<file path="src/rtl/ctrl_pipe_regs.sv">
// Control-word carrier through ID/EX, EX/MEM and MEM/WB for the 5-stage MIPS core,
// plus load-use / branch / jump hazard control and a saturating bubble counter.
module ctrl_pipe_regs #(
    parameter int CNT_W = 16
) (
    input  logic             clk,
    input  logic             rst,
    input  logic             id_reg_dst,
    input  logic             id_reg_write,
    input  logic             id_alu_src,
    input  logic             id_mem_read,
    input  logic             id_mem_write,
    input  logic             id_mem_to_reg,
    input  logic             id_branch,
    input  logic             id_jump,
    input  logic [1:0]       id_alu_op,
    input  logic [4:0]       id_rs,
    input  logic [4:0]       id_rt,
    input  logic [4:0]       id_rd,
    input  logic             ex_zero,
    output logic             ex_reg_dst,
    output logic             ex_alu_src,
    output logic             ex_branch,
    output logic             ex_mem_read,
    output logic [1:0]       ex_alu_op,
    output logic [4:0]       ex_rt,
    output logic [4:0]       ex_wreg,
    output logic             mem_mem_read,
    output logic             mem_mem_write,
    output logic             mem_reg_write,
    output logic             mem_mem_to_reg,
    output logic [4:0]       mem_wreg,
    output logic             wb_reg_write,
    output logic             wb_mem_to_reg,
    output logic [4:0]       wb_wreg,
    output logic             pc_write,
    output logic             ifid_write,
    output logic             ifid_flush,
    output logic             pc_src,
    output logic             jump_sel,
    output logic [CNT_W-1:0] bubble_cnt
);

    logic ex_reg_write;
    logic ex_mem_write;
    logic ex_mem_to_reg;
    logic luh;
    logic bubble;

    function automatic logic [CNT_W-1:0] sat_inc(input logic [CNT_W-1:0] v);
        return (&v) ? v : v + {{(CNT_W-1){1'b0}}, 1'b1};
    endfunction

    assign luh = ex_mem_read && (ex_rt != 5'd0) && ((ex_rt == id_rs) || (ex_rt == id_rt));

    // Hazard resolution: taken branch beats load-use, which beats jump
    always_comb begin
        pc_write   = 1'b1;
        ifid_write = 1'b1;
        ifid_flush = 1'b0;
        pc_src     = 1'b0;
        jump_sel   = 1'b0;
        bubble     = 1'b0;
        if (rst) begin
            if (ex_branch && ex_zero) begin
                pc_src     = 1'b1;
                ifid_flush = 1'b1;
                bubble     = 1'b1;
            end else if (luh) begin
                pc_write   = 1'b0;
                ifid_write = 1'b0;
                bubble     = 1'b1;
            end else if (id_jump) begin
                jump_sel   = 1'b1;
                ifid_flush = 1'b1;
            end
        end
    end

    always_ff @(posedge clk) begin
        if (!rst) begin
            ex_reg_dst     <= 1'b0;
            ex_alu_src     <= 1'b0;
            ex_branch      <= 1'b0;
            ex_mem_read    <= 1'b0;
            ex_mem_write   <= 1'b0;
            ex_reg_write   <= 1'b0;
            ex_mem_to_reg  <= 1'b0;
            ex_alu_op      <= 2'b00;
            ex_rt          <= 5'd0;
            ex_wreg        <= 5'd0;
            mem_mem_read   <= 1'b0;
            mem_mem_write  <= 1'b0;
            mem_reg_write  <= 1'b0;
            mem_mem_to_reg <= 1'b0;
            mem_wreg       <= 5'd0;
            wb_reg_write   <= 1'b0;
            wb_mem_to_reg  <= 1'b0;
            wb_wreg        <= 5'd0;
            bubble_cnt     <= '0;
        end else begin
            // ID/EX boundary: a bubble squashes the whole control word
            if (bubble) begin
                ex_reg_dst    <= 1'b0;
                ex_alu_src    <= 1'b0;
                ex_branch     <= 1'b0;
                ex_mem_read   <= 1'b0;
                ex_mem_write  <= 1'b0;
                ex_reg_write  <= 1'b0;
                ex_mem_to_reg <= 1'b0;
                ex_alu_op     <= 2'b00;
                ex_rt         <= 5'd0;
                ex_wreg       <= 5'd0;
                bubble_cnt    <= sat_inc(bubble_cnt);
            end else begin
                ex_reg_dst    <= id_reg_dst;
                ex_alu_src    <= id_alu_src;
                ex_branch     <= id_branch;
                ex_mem_read   <= id_mem_read;
                ex_mem_write  <= id_mem_write;
                ex_reg_write  <= id_reg_write;
                ex_mem_to_reg <= id_mem_to_reg;
                ex_alu_op     <= id_alu_op;
                ex_rt         <= id_rt;
                ex_wreg       <= id_reg_dst ? id_rd : id_rt;
            end
            // EX/MEM boundary
            mem_mem_read   <= ex_mem_read;
            mem_mem_write  <= ex_mem_write;
            mem_reg_write  <= ex_reg_write;
            mem_mem_to_reg <= ex_mem_to_reg;
            mem_wreg       <= ex_wreg;
            // MEM/WB boundary
            wb_reg_write   <= mem_reg_write;
            wb_mem_to_reg  <= mem_mem_to_reg;
            wb_wreg        <= mem_wreg;
        end
    end

endmodule

</file>
<file path="config.mk">
export PLATFORM = asap7
export DESIGN_NAME = ctrl_pipe_regs
export DESIGN_NICKNAME = d
export VERILOG_FILES = /design/src/rtl/ctrl_pipe_regs.sv
export SDC_FILE = /design/constraint.sdc
export NUM_CORES = 1
export LEC_CHECK = 0
export BUFFER_PORTS_ARGS = -buffer_cell BUFx2_ASAP7_75t_R
export CORE_MARGIN = 2
export CORE_UTILIZATION = 51
export CORNER = BC
export DETAILED_ROUTE_END_ITERATION = 6
export GPL_TIMING_DRIVEN = 0
export PLACE_DENSITY = 0.81
export SLEW_MARGIN = 5
export SYNTH_ARGS = -nofsm -noshare
export SYNTH_HDL_FRONTEND = slang
export SYNTH_SLANG_ARGS = --single-unit
</file>
<file path="constraint.sdc">
# times in ps, capacitances in fF
create_clock -name clk -period 268 [get_ports clk]
set_input_delay 40.2 -clock clk [delete_from_list [all_inputs] [get_ports clk]]
set_output_delay 40.2 -clock clk [all_outputs]
set_load 1 [all_outputs]
</file>
# Yosys cells after proc, flatten, opt, wreduce, memory -nomap -nowiden

Cells that the tools add are included.

Bits of input ports: 28
Output and inout port bits: 53
ROM bits: 0
Memories: 0
Logic and storage cells: 47
Memory bits (writable): 0
Register bits: 51
Bits in latches: 0

$lt $le $gt $ge: 0
$mul: 0
Eq/ne operators: 2
Reduce and logical (&&, ||, !) cells: 8
Mux-type cells: 15
Bitwise gates (word level): 2
Divide/modulo/power cells: 0
Shifts and indexed selects: 0
$add $sub $neg: 1

Operators with widths:

| cell                                                             | number |
|---|---|
| 16-bit by 1-bit adder with 16-bit output (second input constant) | 1 |
| 16-bit AND reduction                                             | 1 |
| 1-bit 2-to-1 mux                                                 | 14 |
| 5-bit equality test                                              | 2 |
| 5-bit 2-to-1 mux                                                 | 1 |
| 5-bit nonzero test                                               | 1 |
| 1-bit logical AND                                                | 3 |
| 1-bit inverter                                                   | 2 |
| 2-bit AND reduction                                              | 1 |
| 2-bit OR reduction                                               | 1 |
| 1-bit logical OR                                                 | 1 |

# Longest topological paths before layout

Gate-level depths: netlist of the first run.

Depth in word-level cells: 7
Depth in mapped cells: 7

# Worst setup path after synthesis of the first run

No wires, ideal clock.

Path kind: reg-to-reg
From: register bubble_cnt[0]
To: register bubble_cnt[0]
Data arrival time: 209.3 ps
Required time: 253.0 ps
Setup time: 15.0 ps
Period minus slack after synthesis: 224.3 ps
Stages on the path, launching flop included: 7
Setup slack: 43.7 ps
Cells stage by stage: DFFHQNx1 OR5x1 OR5x1 OA221x2 NAND2x2 XNOR2x2 AND2x2

Cells in the longest elaborated chain, start to end: 3

RTL lines:

| item                                                                             | RTL line | RTL |
|---|---|---|
| start: declaration                                                               | 41       | `output logic [CNT_W-1:0] bubble_cnt` |
| start signal: assignment                                                         | 114      | `bubble_cnt <= sat_inc(bubble_cnt);` |
| branches (longest 3 deep; another with 16-bit by 1-bit adder with 16-bit output) | -        |  |

Parallel ways; which one is timed is not known.
A chain may end at the register's enable or synchronous reset.

# Worst setup path after layout of the first run

From: register ex_rt[2]
To: output ifid_flush

Cells in the longest elaborated chain, start to end: 6

RTL lines:

| item                                                             | RTL line | RTL |
|---|---|---|
| start: declaration                                               | 26       | `output logic [4:0] ex_rt,` |
| start signal: assignment                                         | 124      | `ex_rt <= id_rt;` |
| 5-bit equality test / 5-bit nonzero test (equally long branches) | 54       | `assign luh = ex_mem_read && (ex_rt != 5'd0) && ((ex_rt == id_rs) \|\| (ex_rt == id_rt));` |
| 1-bit logical OR / 1-bit logical AND (equally long branches)     | 54       |  |
| 1-bit logical AND *                                              | 54       |  |
| 1-bit 2-to-1 mux *                                               | 69       | `end else if (luh) begin` |
| 1-bit 2-to-1 mux *                                               | 65       | `if (ex_branch && ex_zero) begin` |
| 1-bit 2-to-1 mux *                                               | 64       | `if (rst) begin` |
| end: declaration                                                 | 38       | `output logic ifid_flush,` |

Every way passes the cells marked *; elsewhere a longest branch is shown, timed or not.

==> metrics.cfg, run 1 <==
[run_status]
status=completed

[clocking]
cts.clk_slew.worst_paths_ps=35
cts_tree=built
insertion_delay_ps=42
clock_sinks=51
hold_buffers=0
cts_root_buf=BUFx2_ASAP7_75t_R
cts.path.max_buffers=2
ctsHtreeMaxLevel=2
number_of_buffers_inserted_during_clock_tree_synthesis=5

[setup_path]
critical-path-slowest-cell=DFFHQNx1_ASAP7_75t_R
reg2reg_from=bubble_cnt[0]
cp_cell_sequence=XOR2x2 > AND5x2 > OAI21x1 > AND3x1 > OR2x2 > BUFx2
reg2reg_setup_slack_ps=30
worst_r2r_path_depth=6
r2r-end=bubble_cnt[0]
worst_path_largest_cell_delay_ps=54
critical_path.top_delay_family=simple AND/OR/NAND/NOR gates
end_kind=output pin
critical_path.startpoint_type=flop
cp_max_fo=4
setup.worst_path.start=ex_rt[2]
critPathKind=flop to output pin
timing.critical_path.required_ps=228
cp.buffers_inverters=1
critPathArrivalTime_ps=221

[grt]
grt_pass1_wl_um=987
grt_max_degree=17
globalRouteOverflowTotal=0
grt_pass1_vias=2031
globalRouteTotalUtil_pct=5.58

[floorplanning]
floorplan.core_area_sq_um=58.4
dieHeight_um=11.8
floorplan.rows=28
io-pin-count=81
floorplan.die_area_sq_um=139
die_width_um=11.8
start_util_pct=52.8

[sta]
final-hold-violation-count=0
final.setup_skew_ps=3.87
final_min_period_over_clock_period_pct=97.3
setup_viol=0
slew_violations=0
worst-slew-pin-transition_ps=70.8
maxClockFrequency_mhz=3830
max_slew_margin_pct=77.9
timing.setup.tns_ps=0
fin_crit_ps=261
grt_setup_unrepaired=no
fin_worst_hold_slack_ps=6.73

[power]
swShare_pct=23.7
power.density_cell_area_nw_per_um2=13900
internal_power_uw=422
total_switching_power_uw=131
leakage_nw=25.5
combPwrFrac_pct=13.1
irDropWorstVdd_mv=3.57
share_seq_of_total_power_pct=54.5
pwr-share-clk_pct=32.4

[routing]
wl_m4_um=84
drt_pass1_iterations=2
drt_wl_cell_um=1.68
detailroute.via_count=2085
first_iter_violations=31
wl_m2_um=231
routed-wl-m3_um=283
drc_errors=0
postRouteWirelength_um=633
drt.antenna.violating_nets=0
via_per_inst=5.53

[placed_design]
finalWeightedCongestion=0.555
place.port_buffers=80
place_hpwl_um=527
dpl_cell_area_sq_um=38.3

[yosys]
post_synth.cell_area_avg_sq_um=0.132
synth.yosys.seq_area_share_pct=48.2
synth.ff_latch_count=51
synth_warnings=1
postSynthNetCount=261
mappedNetlistArea_sq_um=30.8
ys_types=25
netlist_instances=233

[worst_hold_path]
worst_hold_path.num_cells=2
hold_path.startpoint=id_alu_op[0]
min-delay-path-class=input pin to flop
hold_end=ex_alu_op[0]

[cells_and_area]
max_ffs_per_register=16
final_design_area_no_fill_sq_um=39.7
register_name_with_the_most_flops=bubble_cnt
filler_cell_count=311
area_delta_synth_final_pct=28.6
drive_gt1_share_pct=53.9
finish.utilization_pct=67.9
diodes_inserted=0
nets_finish=348

[flow_run]
timing.max_cap.violations=0

==> power groups by stage <==
stage               registers, mW  logic, mW  clock network (mW)
floorplan                   0.311     0.0448                   0
global placement            0.312     0.0706                   0
detailed placement          0.312     0.0713                   0
CTS                         0.301     0.0714               0.181
global route                0.302     0.0766               0.188
finish                      0.301     0.0727               0.179
==> layer usage <==
layer | GRT usage, % | part of all wire [%] | up-vias
M1 | - | - | 881
M2 | 10.3 | 36 | 1050
M3 | 10.9 | 45 | 111
M4 | 4.30 | 13 | 43
M5 | 1.97 | 5.4 | 0
M6 | 0 | 0 | 0
M7 | 0 | 0 | -
==> worst max path at each step <==
stage                    end  slack (ps)  cells after the start
6_report          ifid_flush           7                      6
3_5_place_dp   bubble_cnt[0]          30                      6
5_1_grt           ifid_flush           2                      6
2_1_floorplan  bubble_cnt[0]          44                      6
4_1_cts             pc_write           2                      6
3_3_place_gp   bubble_cnt[0]          32                      6
==> synthesized netlist by cell type <==
library cell          number  share of area (%)
DFFHQNx1_ASAP7_75t_R      51                 48
INVx1_ASAP7_75t_R         50                7.1
AND2x2_ASAP7_75t_R        47                 13
AND3x1_ASAP7_75t_R        10                2.8
XOR2x2_ASAP7_75t_R        10                5.2
AO21x1_ASAP7_75t_R         9                2.6
NOR2x1_ASAP7_75t_R         9                2.6
BUFx2_ASAP7_75t_R          6                1.4
XNOR2x2_ASAP7_75t_R        6                3.1
NOR3x1_ASAP7_75t_R         4                2.1
OA21x2_ASAP7_75t_R         4                1.3
OR3x1_ASAP7_75t_R          4                1.1
AND5x1_ASAP7_75t_R         3                1.1
OR5x1_ASAP7_75t_R          3                1.1
AND4x2_ASAP7_75t_R         2               0.76
NAND2x1_ASAP7_75t_R        2               0.57
OA211x2_ASAP7_75t_R        2               0.76
OR2x2_ASAP7_75t_R          2               0.57
OR4x1_ASAP7_75t_R          2               0.66
XNOR2x1_ASAP7_75t_R        2                1.1
NAND2x2_ASAP7_75t_R        1               0.47
OA221x2_ASAP7_75t_R        1               0.76
OAI21x1_ASAP7_75t_R        1               0.38
OR3x4_ASAP7_75t_R          1               0.43
OR4x2_ASAP7_75t_R          1               0.38
==> kinds of logic after synthesis <==
logic type	share of synthesized area, %
compound gates	5.77
xor+xnor	9.46
buf+inv	8.51
flops	48.2
simple gates	28.0
==> layout by cell type (no fill, tap or decap), types with 2 or more instances in the layout <==
cell type             count
OR5x1_ASAP7_75t_R         3
AND3x1_ASAP7_75t_R       10
NAND2x1_ASAP7_75t_R       2
OR2x2_ASAP7_75t_R         2
NOR3x1_ASAP7_75t_R        4
BUFx2_ASAP7_75t_R        91
AO21x1_ASAP7_75t_R        9
OR4x1_ASAP7_75t_R         2
XOR2x2_ASAP7_75t_R       10
AND2x2_ASAP7_75t_R       47
AND4x2_ASAP7_75t_R        2
INVx1_ASAP7_75t_R        50
NOR2x1_ASAP7_75t_R        9
OR3x1_ASAP7_75t_R         4
OA21x2_ASAP7_75t_R        4
OA211x2_ASAP7_75t_R       2
DFFHQNx1_ASAP7_75t_R     51
XNOR2x1_ASAP7_75t_R       2
AND5x2_ASAP7_75t_R        2
XNOR2x2_ASAP7_75t_R       6
==> final cells by class <==
class	instances	area [sq um]	share of cell area, %
Multi-Input combinational cell	126	13.7	34.5
Inverter	50	2.19	5.51
Clock buffer	7	0.875	2.21
Sequential cell	51	14.9	37.5
Tap cell	56	1.63	4.12
Buffer	5	0.365	0.919
Timing Repair Buffer	81	5.92	14.9
Clock inverter	1	0.117	0.294
==> through the flow <==
step                      power [mW]  setup slack (ps)  std cells
after CTS                      0.553              2.24        377
after detailed placement       0.383              29.9        369
after global routing           0.566              2.31        377
final                          0.553              7.17        377
after global placement         0.382              31.8        369
after floorplan                0.356              43.7        233
==> timing repair <==
action / 4_1_cts / 5_1_grt
endpoints found under the hold margin: 0 / 0
resized for setup: 0 / 2
endpoints found under the setup margin: 0 / 1
setup buffers: 0 / 1
(Power assumes the default switching activity.)
==> run 2: changes to the inputs <==
BUFFER_PORTS_ARGS = unset   (was -buffer_cell BUFx2_ASAP7_75t_R)
CORE_UTILIZATION = 60   (was 51)
DONT_BUFFER_PORTS = 1   (was unset)
PLACE_DENSITY = 0.78   (was 0.81)
clock period = 270 ps   (was 268 ps; I/O delays follow)
==> run 2 against run 1 <==
  * Clock power increased by 14%
  * Sequential power about the same
  * Hold slack got worse by 0.36 ps
  * Via count decreased by 12%
  * Wire length decreased by 3.9%
  * Non-clock buffer count decreased by 66
  * Global-route usage increased by 0.43 points
  * Die area decreased by 10%
  * Power increased by 0.61%
  * Cell area decreased by 13%
  * First-iteration DRC count increased by 35%
  * Combinational power decreased by 27%
==> metrics.cfg, run 2 (synthesis results as in run 1) <==
[setup_path]
critPathArrivalTime_ps=218
timing.critical_path.required_ps=230
cp_max_fo=4
critPathKind=flop to output pin
end_kind=output pin
critical_path.startpoint_type=flop

[routing]
drt.antenna.violating_nets=0
first_iter_violations=42
detailroute.via_count=1842
postRouteWirelength_um=608
drt_pass1_iterations=3
drt_wl_cell_um=1.99
via_per_inst=6.04
drc_errors=0

[sta]
max_slew_margin_pct=77.9
fin_crit_ps=259
final.setup.worst_slack_ps=11.4
timing.setup.tns_ps=0
final-hold-violation-count=0
final.setup_skew_ps=5.57
maxClockFrequency_mhz=3870
slew_violations=0
final_min_period_over_clock_period_pct=95.8
fin_worst_hold_slack_ps=6.37
worst-slew-pin-transition_ps=70.8
setup_viol=0
grt_setup_unrepaired=no

[clocking]
cts.path.max_buffers=2
cts_tree=built
number_of_buffers_inserted_during_clock_tree_synthesis=5
cts_root_buf=BUFx2_ASAP7_75t_R
insertion_delay_ps=44
ctsHtreeMaxLevel=2
clock_sinks=51
cts-resized-gates=0
cts.clk_slew.worst_paths_ps=36

[power]
total_switching_power_uw=127
pwr-share-clk_pct=36.7
share_seq_of_total_power_pct=53.8
irDropWorstVdd_mv=4.36
swShare_pct=22.9
leakage_nw=21.8
internal_power_uw=429
combPwrFrac_pct=9.6
power.density_cell_area_nw_per_um2=16000

[grt]
globalRouteTotalUtil_pct=6.01
grt_pass1_vias=1830
globalRouteOverflowTotal=0
grt_max_degree=18
grt_pass1_wl_um=933

[cells_and_area]
nets_finish=282
diodes_inserted=0
mostFrequentLayoutCells=51 x DFFHQNx1_ASAP7_75t_R, 50 x INVx1_ASAP7_75t_R, 47 x AND2x2_ASAP7_75t_R
max_ffs_per_register=16
final_cells=305
area_delta_synth_final_pct=12.5
filler_cell_count=263
footprint_of_the_multi_input_gates_sq_um=13.3
regArea_sq_um=14.9
register_name_with_the_most_flops=bubble_cnt
layout_commonest_cell=DFFHQNx1_ASAP7_75t_R
final_design_area_no_fill_sq_um=34.7
drive_gt1_share_pct=41.2

[placed_design]
dpl_cell_area_sq_um=32.3
place_hpwl_um=491
preCtsSetupSlack_ps=31.9
dp.cells=283
place.port_buffers=0
finalWeightedCongestion=0.573

[floorplanning]
start_util_pct=64.6
floorplan.die_area_sq_um=125
die_width_um=11.2
floorplan.rows=25
dieHeight_um=11.2
floorplan.core_area_sq_um=47.7
io-pin-count=81

[worst_hold_path]
min-delay-path-class=input pin to flop

[flow_run]
timing.max_cap.violations=0

[run_status]
status=completed

==> run 2: layout make-up <==
class / count / share of cell area [%]
buffer: 6 / 1.26
clock buffer: 7 / 2.98
clock inverter: 1 / 1.01
inverter: 50 / 6.30
multi-input combinational: 126 / 38.4
sequential: 51 / 42.9
tap: 50 / 4.20
timing repair buffer: 14 / 2.94
==> run 2: power groups by stage <==
| stage | combinational (mW) | sequential (mW) | clock (mW) |
|---|---|---|---|
| detailed placement | 0.0494 | 0.310 | 0 |
| CTS | 0.0540 | 0.299 | 0.205 |
| global placement | 0.0490 | 0.309 | 0 |
| floorplan | 0.0444 | 0.309 | 0 |
| global route | 0.0562 | 0.300 | 0.214 |
| finish | 0.0533 | 0.299 | 0.204 |
==> run 2: timing repair <==
| item | CTS | global route |
|---|---|---|
| endpoints found under the hold margin | 14 | 0 |
| endpoints found under the setup margin | 0 | 0 |
| hold buffers | 14 | 0 |
| setup buffers | 0 | 0 |
==> run 2: path summary, 6_finish.rpt <==
| path | endpoint | cells past startpoint | slack (ps) | startpoint |
|---|---|---|---|---|
| setup / recovery | pc_write | 5 | 11 | ex_rt[3] |
| hold / removal | ex_mem_read | 2 | 6 | id_mem_read |
| setup reg to reg | bubble_cnt[0] | 6 | 32 | bubble_cnt[0] |
| hold reg to reg | mem_mem_write | 1 | 34 | ex_mem_write |
==> run 2: critical path, stage by stage, from the launching register on <==
cell,delay [ps]
DFFHQNx1_ASAP7_75t_R,53
XOR2x2_ASAP7_75t_R,29
AND5x1_ASAP7_75t_R,34
OAI21x1_ASAP7_75t_R,14
OR3x1_ASAP7_75t_R,28
BUFx2_ASAP7_75t_R,18
==> run 2: layer usage <==
metal	GRT usage, %	vias up	routed length, um
M1	-	749	-
M2	11.1	911	209
M3	11.0	142	254
M4	5.22	40	104
M5	2.45	0	39
M6	0	0	0
M7	0	-	0
==> run 2: metrics by stage <==
step	utilization, %	power (mW)
6_report	72.7	0.556
5_1_grt	72.7	0.570
4_1_cts	72.7	0.558
3_5_place_dp	67.6	0.359
3_3_place_gp	67.6	0.358
2_1_floorplan	-	0.353
==> run 3: changes to the inputs <==
==> constraint.sdc (replaced) <==
# times in ps, capacitances in fF
create_clock -name clk -period 270 [get_ports clk]
set_input_delay 27 -clock clk [delete_from_list [all_inputs] [get_ports clk]]
set_output_delay 27 -clock clk [all_outputs]
set_load 1 [all_outputs]
==> run 3 against run 2 <==
  * Sequential share of layout area fell by 1.2 points
  * Combinational power up 11%
  * Clock skew fell by 0.73 ps
  * Sequential power about the same
  * First-iteration DRC count grew 36%
  * Critical path depth stayed put
  * Maximum frequency grew 5.3%
  * Worst setup slack improved by 13 ps
  * Critical endpoint unchanged
  * Highest routed layer unchanged
==> metrics.cfg, run 3 (synthesis results as in run 1) <==
[placed_design]
dpl_cell_area_sq_um=32.3
place.port_buffers=0
preCtsSetupSlack_ps=31.9
dp.cells=283
place_hpwl_um=491
finalWeightedCongestion=0.573

[floorplanning]
io-pin-count=81
start_util_pct=64.6
floorplan.die_area_sq_um=125
floorplan.rows=25
dieHeight_um=11.2
floorplan.core_area_sq_um=47.7
die_width_um=11.2

[cells_and_area]
final_design_area_no_fill_sq_um=35.7
final_cells=319
drive_gt1_share_pct=44.2
max_ffs_per_register=16
mostFrequentLayoutCells=51 x DFFHQNx1_ASAP7_75t_R, 50 x INVx1_ASAP7_75t_R, 47 x AND2x2_ASAP7_75t_R
register_name_with_the_most_flops=bubble_cnt
area_delta_synth_final_pct=15.8
diodes_inserted=0
nets_finish=296
layout_commonest_cell=DFFHQNx1_ASAP7_75t_R
finish.utilization_pct=74.8

[clocking]
number_of_buffers_inserted_during_clock_tree_synthesis=5
cts_root_buf=BUFx2_ASAP7_75t_R
hold_buffers=28
clock_sinks=51
cts-resized-gates=0
postCtsSetupRepairBufs=0
cts.path.max_buffers=2
cts.clk_slew.worst_paths_ps=37
cts_tree=built
ctsHtreeMaxLevel=2
insertion_delay_ps=43

[routing]
drt_pass1_iterations=2
routed-wl-m3_um=270
drt.antenna.violating_nets=0
first_iter_violations=57
drc_errors=0
via_per_inst=6.06
drt_wl_cell_um=1.95
wl_m2_um=213
postRouteWirelength_um=622
detailroute.via_count=1932
wl_m4_um=102

[setup_path]
worst_r2r_path_depth=6
reg2reg_from=bubble_cnt[0]
r2r-end=bubble_cnt[0]
critical_path.startpoint_type=flop
end_kind=output pin
critPathKind=flop to output pin
timing.critical_path.required_ps=243
reg2reg_setup_slack_ps=32
setup.worst_path.start=ex_rt[3]
critPathArrivalTime_ps=219
cp_max_fo=4
timing.critical_path.to=pc_write

[sta]
setup_viol=0
final_min_period_over_clock_period_pct=91.0
final-hold-violation-count=0
timing.setup.tns_ps=0
maxClockFrequency_mhz=4070
worst-slew-pin-transition_ps=70.3
max_slew_margin_pct=78.0
fin_worst_hold_slack_ps=1.47
final.setup.worst_slack_ps=24.3
fin_crit_ps=246
final.setup_skew_ps=4.84
grt_setup_unrepaired=no
slew_violations=0

[grt]
grt_max_degree=18
globalRouteOverflowTotal=0
grt_pass1_wl_um=954
globalRouteTotalUtil_pct=6.12
grt_pass1_vias=1901

[worst_hold_path]
hold_path.startpoint=rst
min-delay-path-class=input pin to flop

[power]
irDropWorstVdd_mv=4.37
finalPower_uw=562
leakage_nw=22.5
power.density_cell_area_nw_per_um2=15700

[flow_run]
timing.max_cap.violations=0

[run_status]
status=completed

-- run 3: cell types whose count changed in the layout (fill, tap and decap cells not counted) --
cell,previous run,this run
BUFx2_ASAP7_75t_R,25,39
-- run 3: critical path, stage by stage (launching register included) --
cell	delay, ps
DFFHQNx1_ASAP7_75t_R	53
XOR2x2_ASAP7_75t_R	29
AND5x1_ASAP7_75t_R	34
OAI21x1_ASAP7_75t_R	13
OR3x1_ASAP7_75t_R	28
BUFx2_ASAP7_75t_R	18
-- run 3: how the worst min path moves through the flow --
stage                      to  slack, ps  cells past startpoint
2_1_floorplan    ex_alu_op[1]         30                      1
3_3_place_gp       ex_alu_src         30                      1
3_5_place_dp      ex_mem_read         30                      1
4_1_cts        bubble_cnt[13]        0.9                      2
5_1_grt        bubble_cnt[13]       0.02                      2
6_report       bubble_cnt[13]          1                      2
-- run 3: final cells by class --
| cell class | instances | area [sq um] |
|---|---|---|
| inverter | 50 | 2.19 |
| multi-input combinational | 126 | 13.3 |
| tap | 50 | 1.46 |
| buffer | 6 | 0.437 |
| clock inverter | 1 | 0.350 |
| clock buffer | 7 | 1.04 |
| fill | 252 | 12.0 |
| sequential | 51 | 14.9 |
| timing repair buffer | 28 | 2.04 |
-- run 3: report_power, final --
group / switching, mW / internal [mW] / total, mW / leakage, nW
Sequential: 0.00528 / 0.294 / 0.299 / 8.31
Clock: 0.0988 / 0.105 / 0.204 / 1.02
Combinational: 0.0255 / 0.0335 / 0.0590 / 13.2
Total: 0.130 / 0.433 / 0.562 / 22.5
-- run 3: metal layers --
layer,up-vias,global-route usage [%],part of all wire [%]
M1,777,-,-
M2,970,11.3,34
M3,143,11.6,43
M4,42,4.96,16
M5,0,2.25,5.8
M6,0,0,0
M7,-,0,0
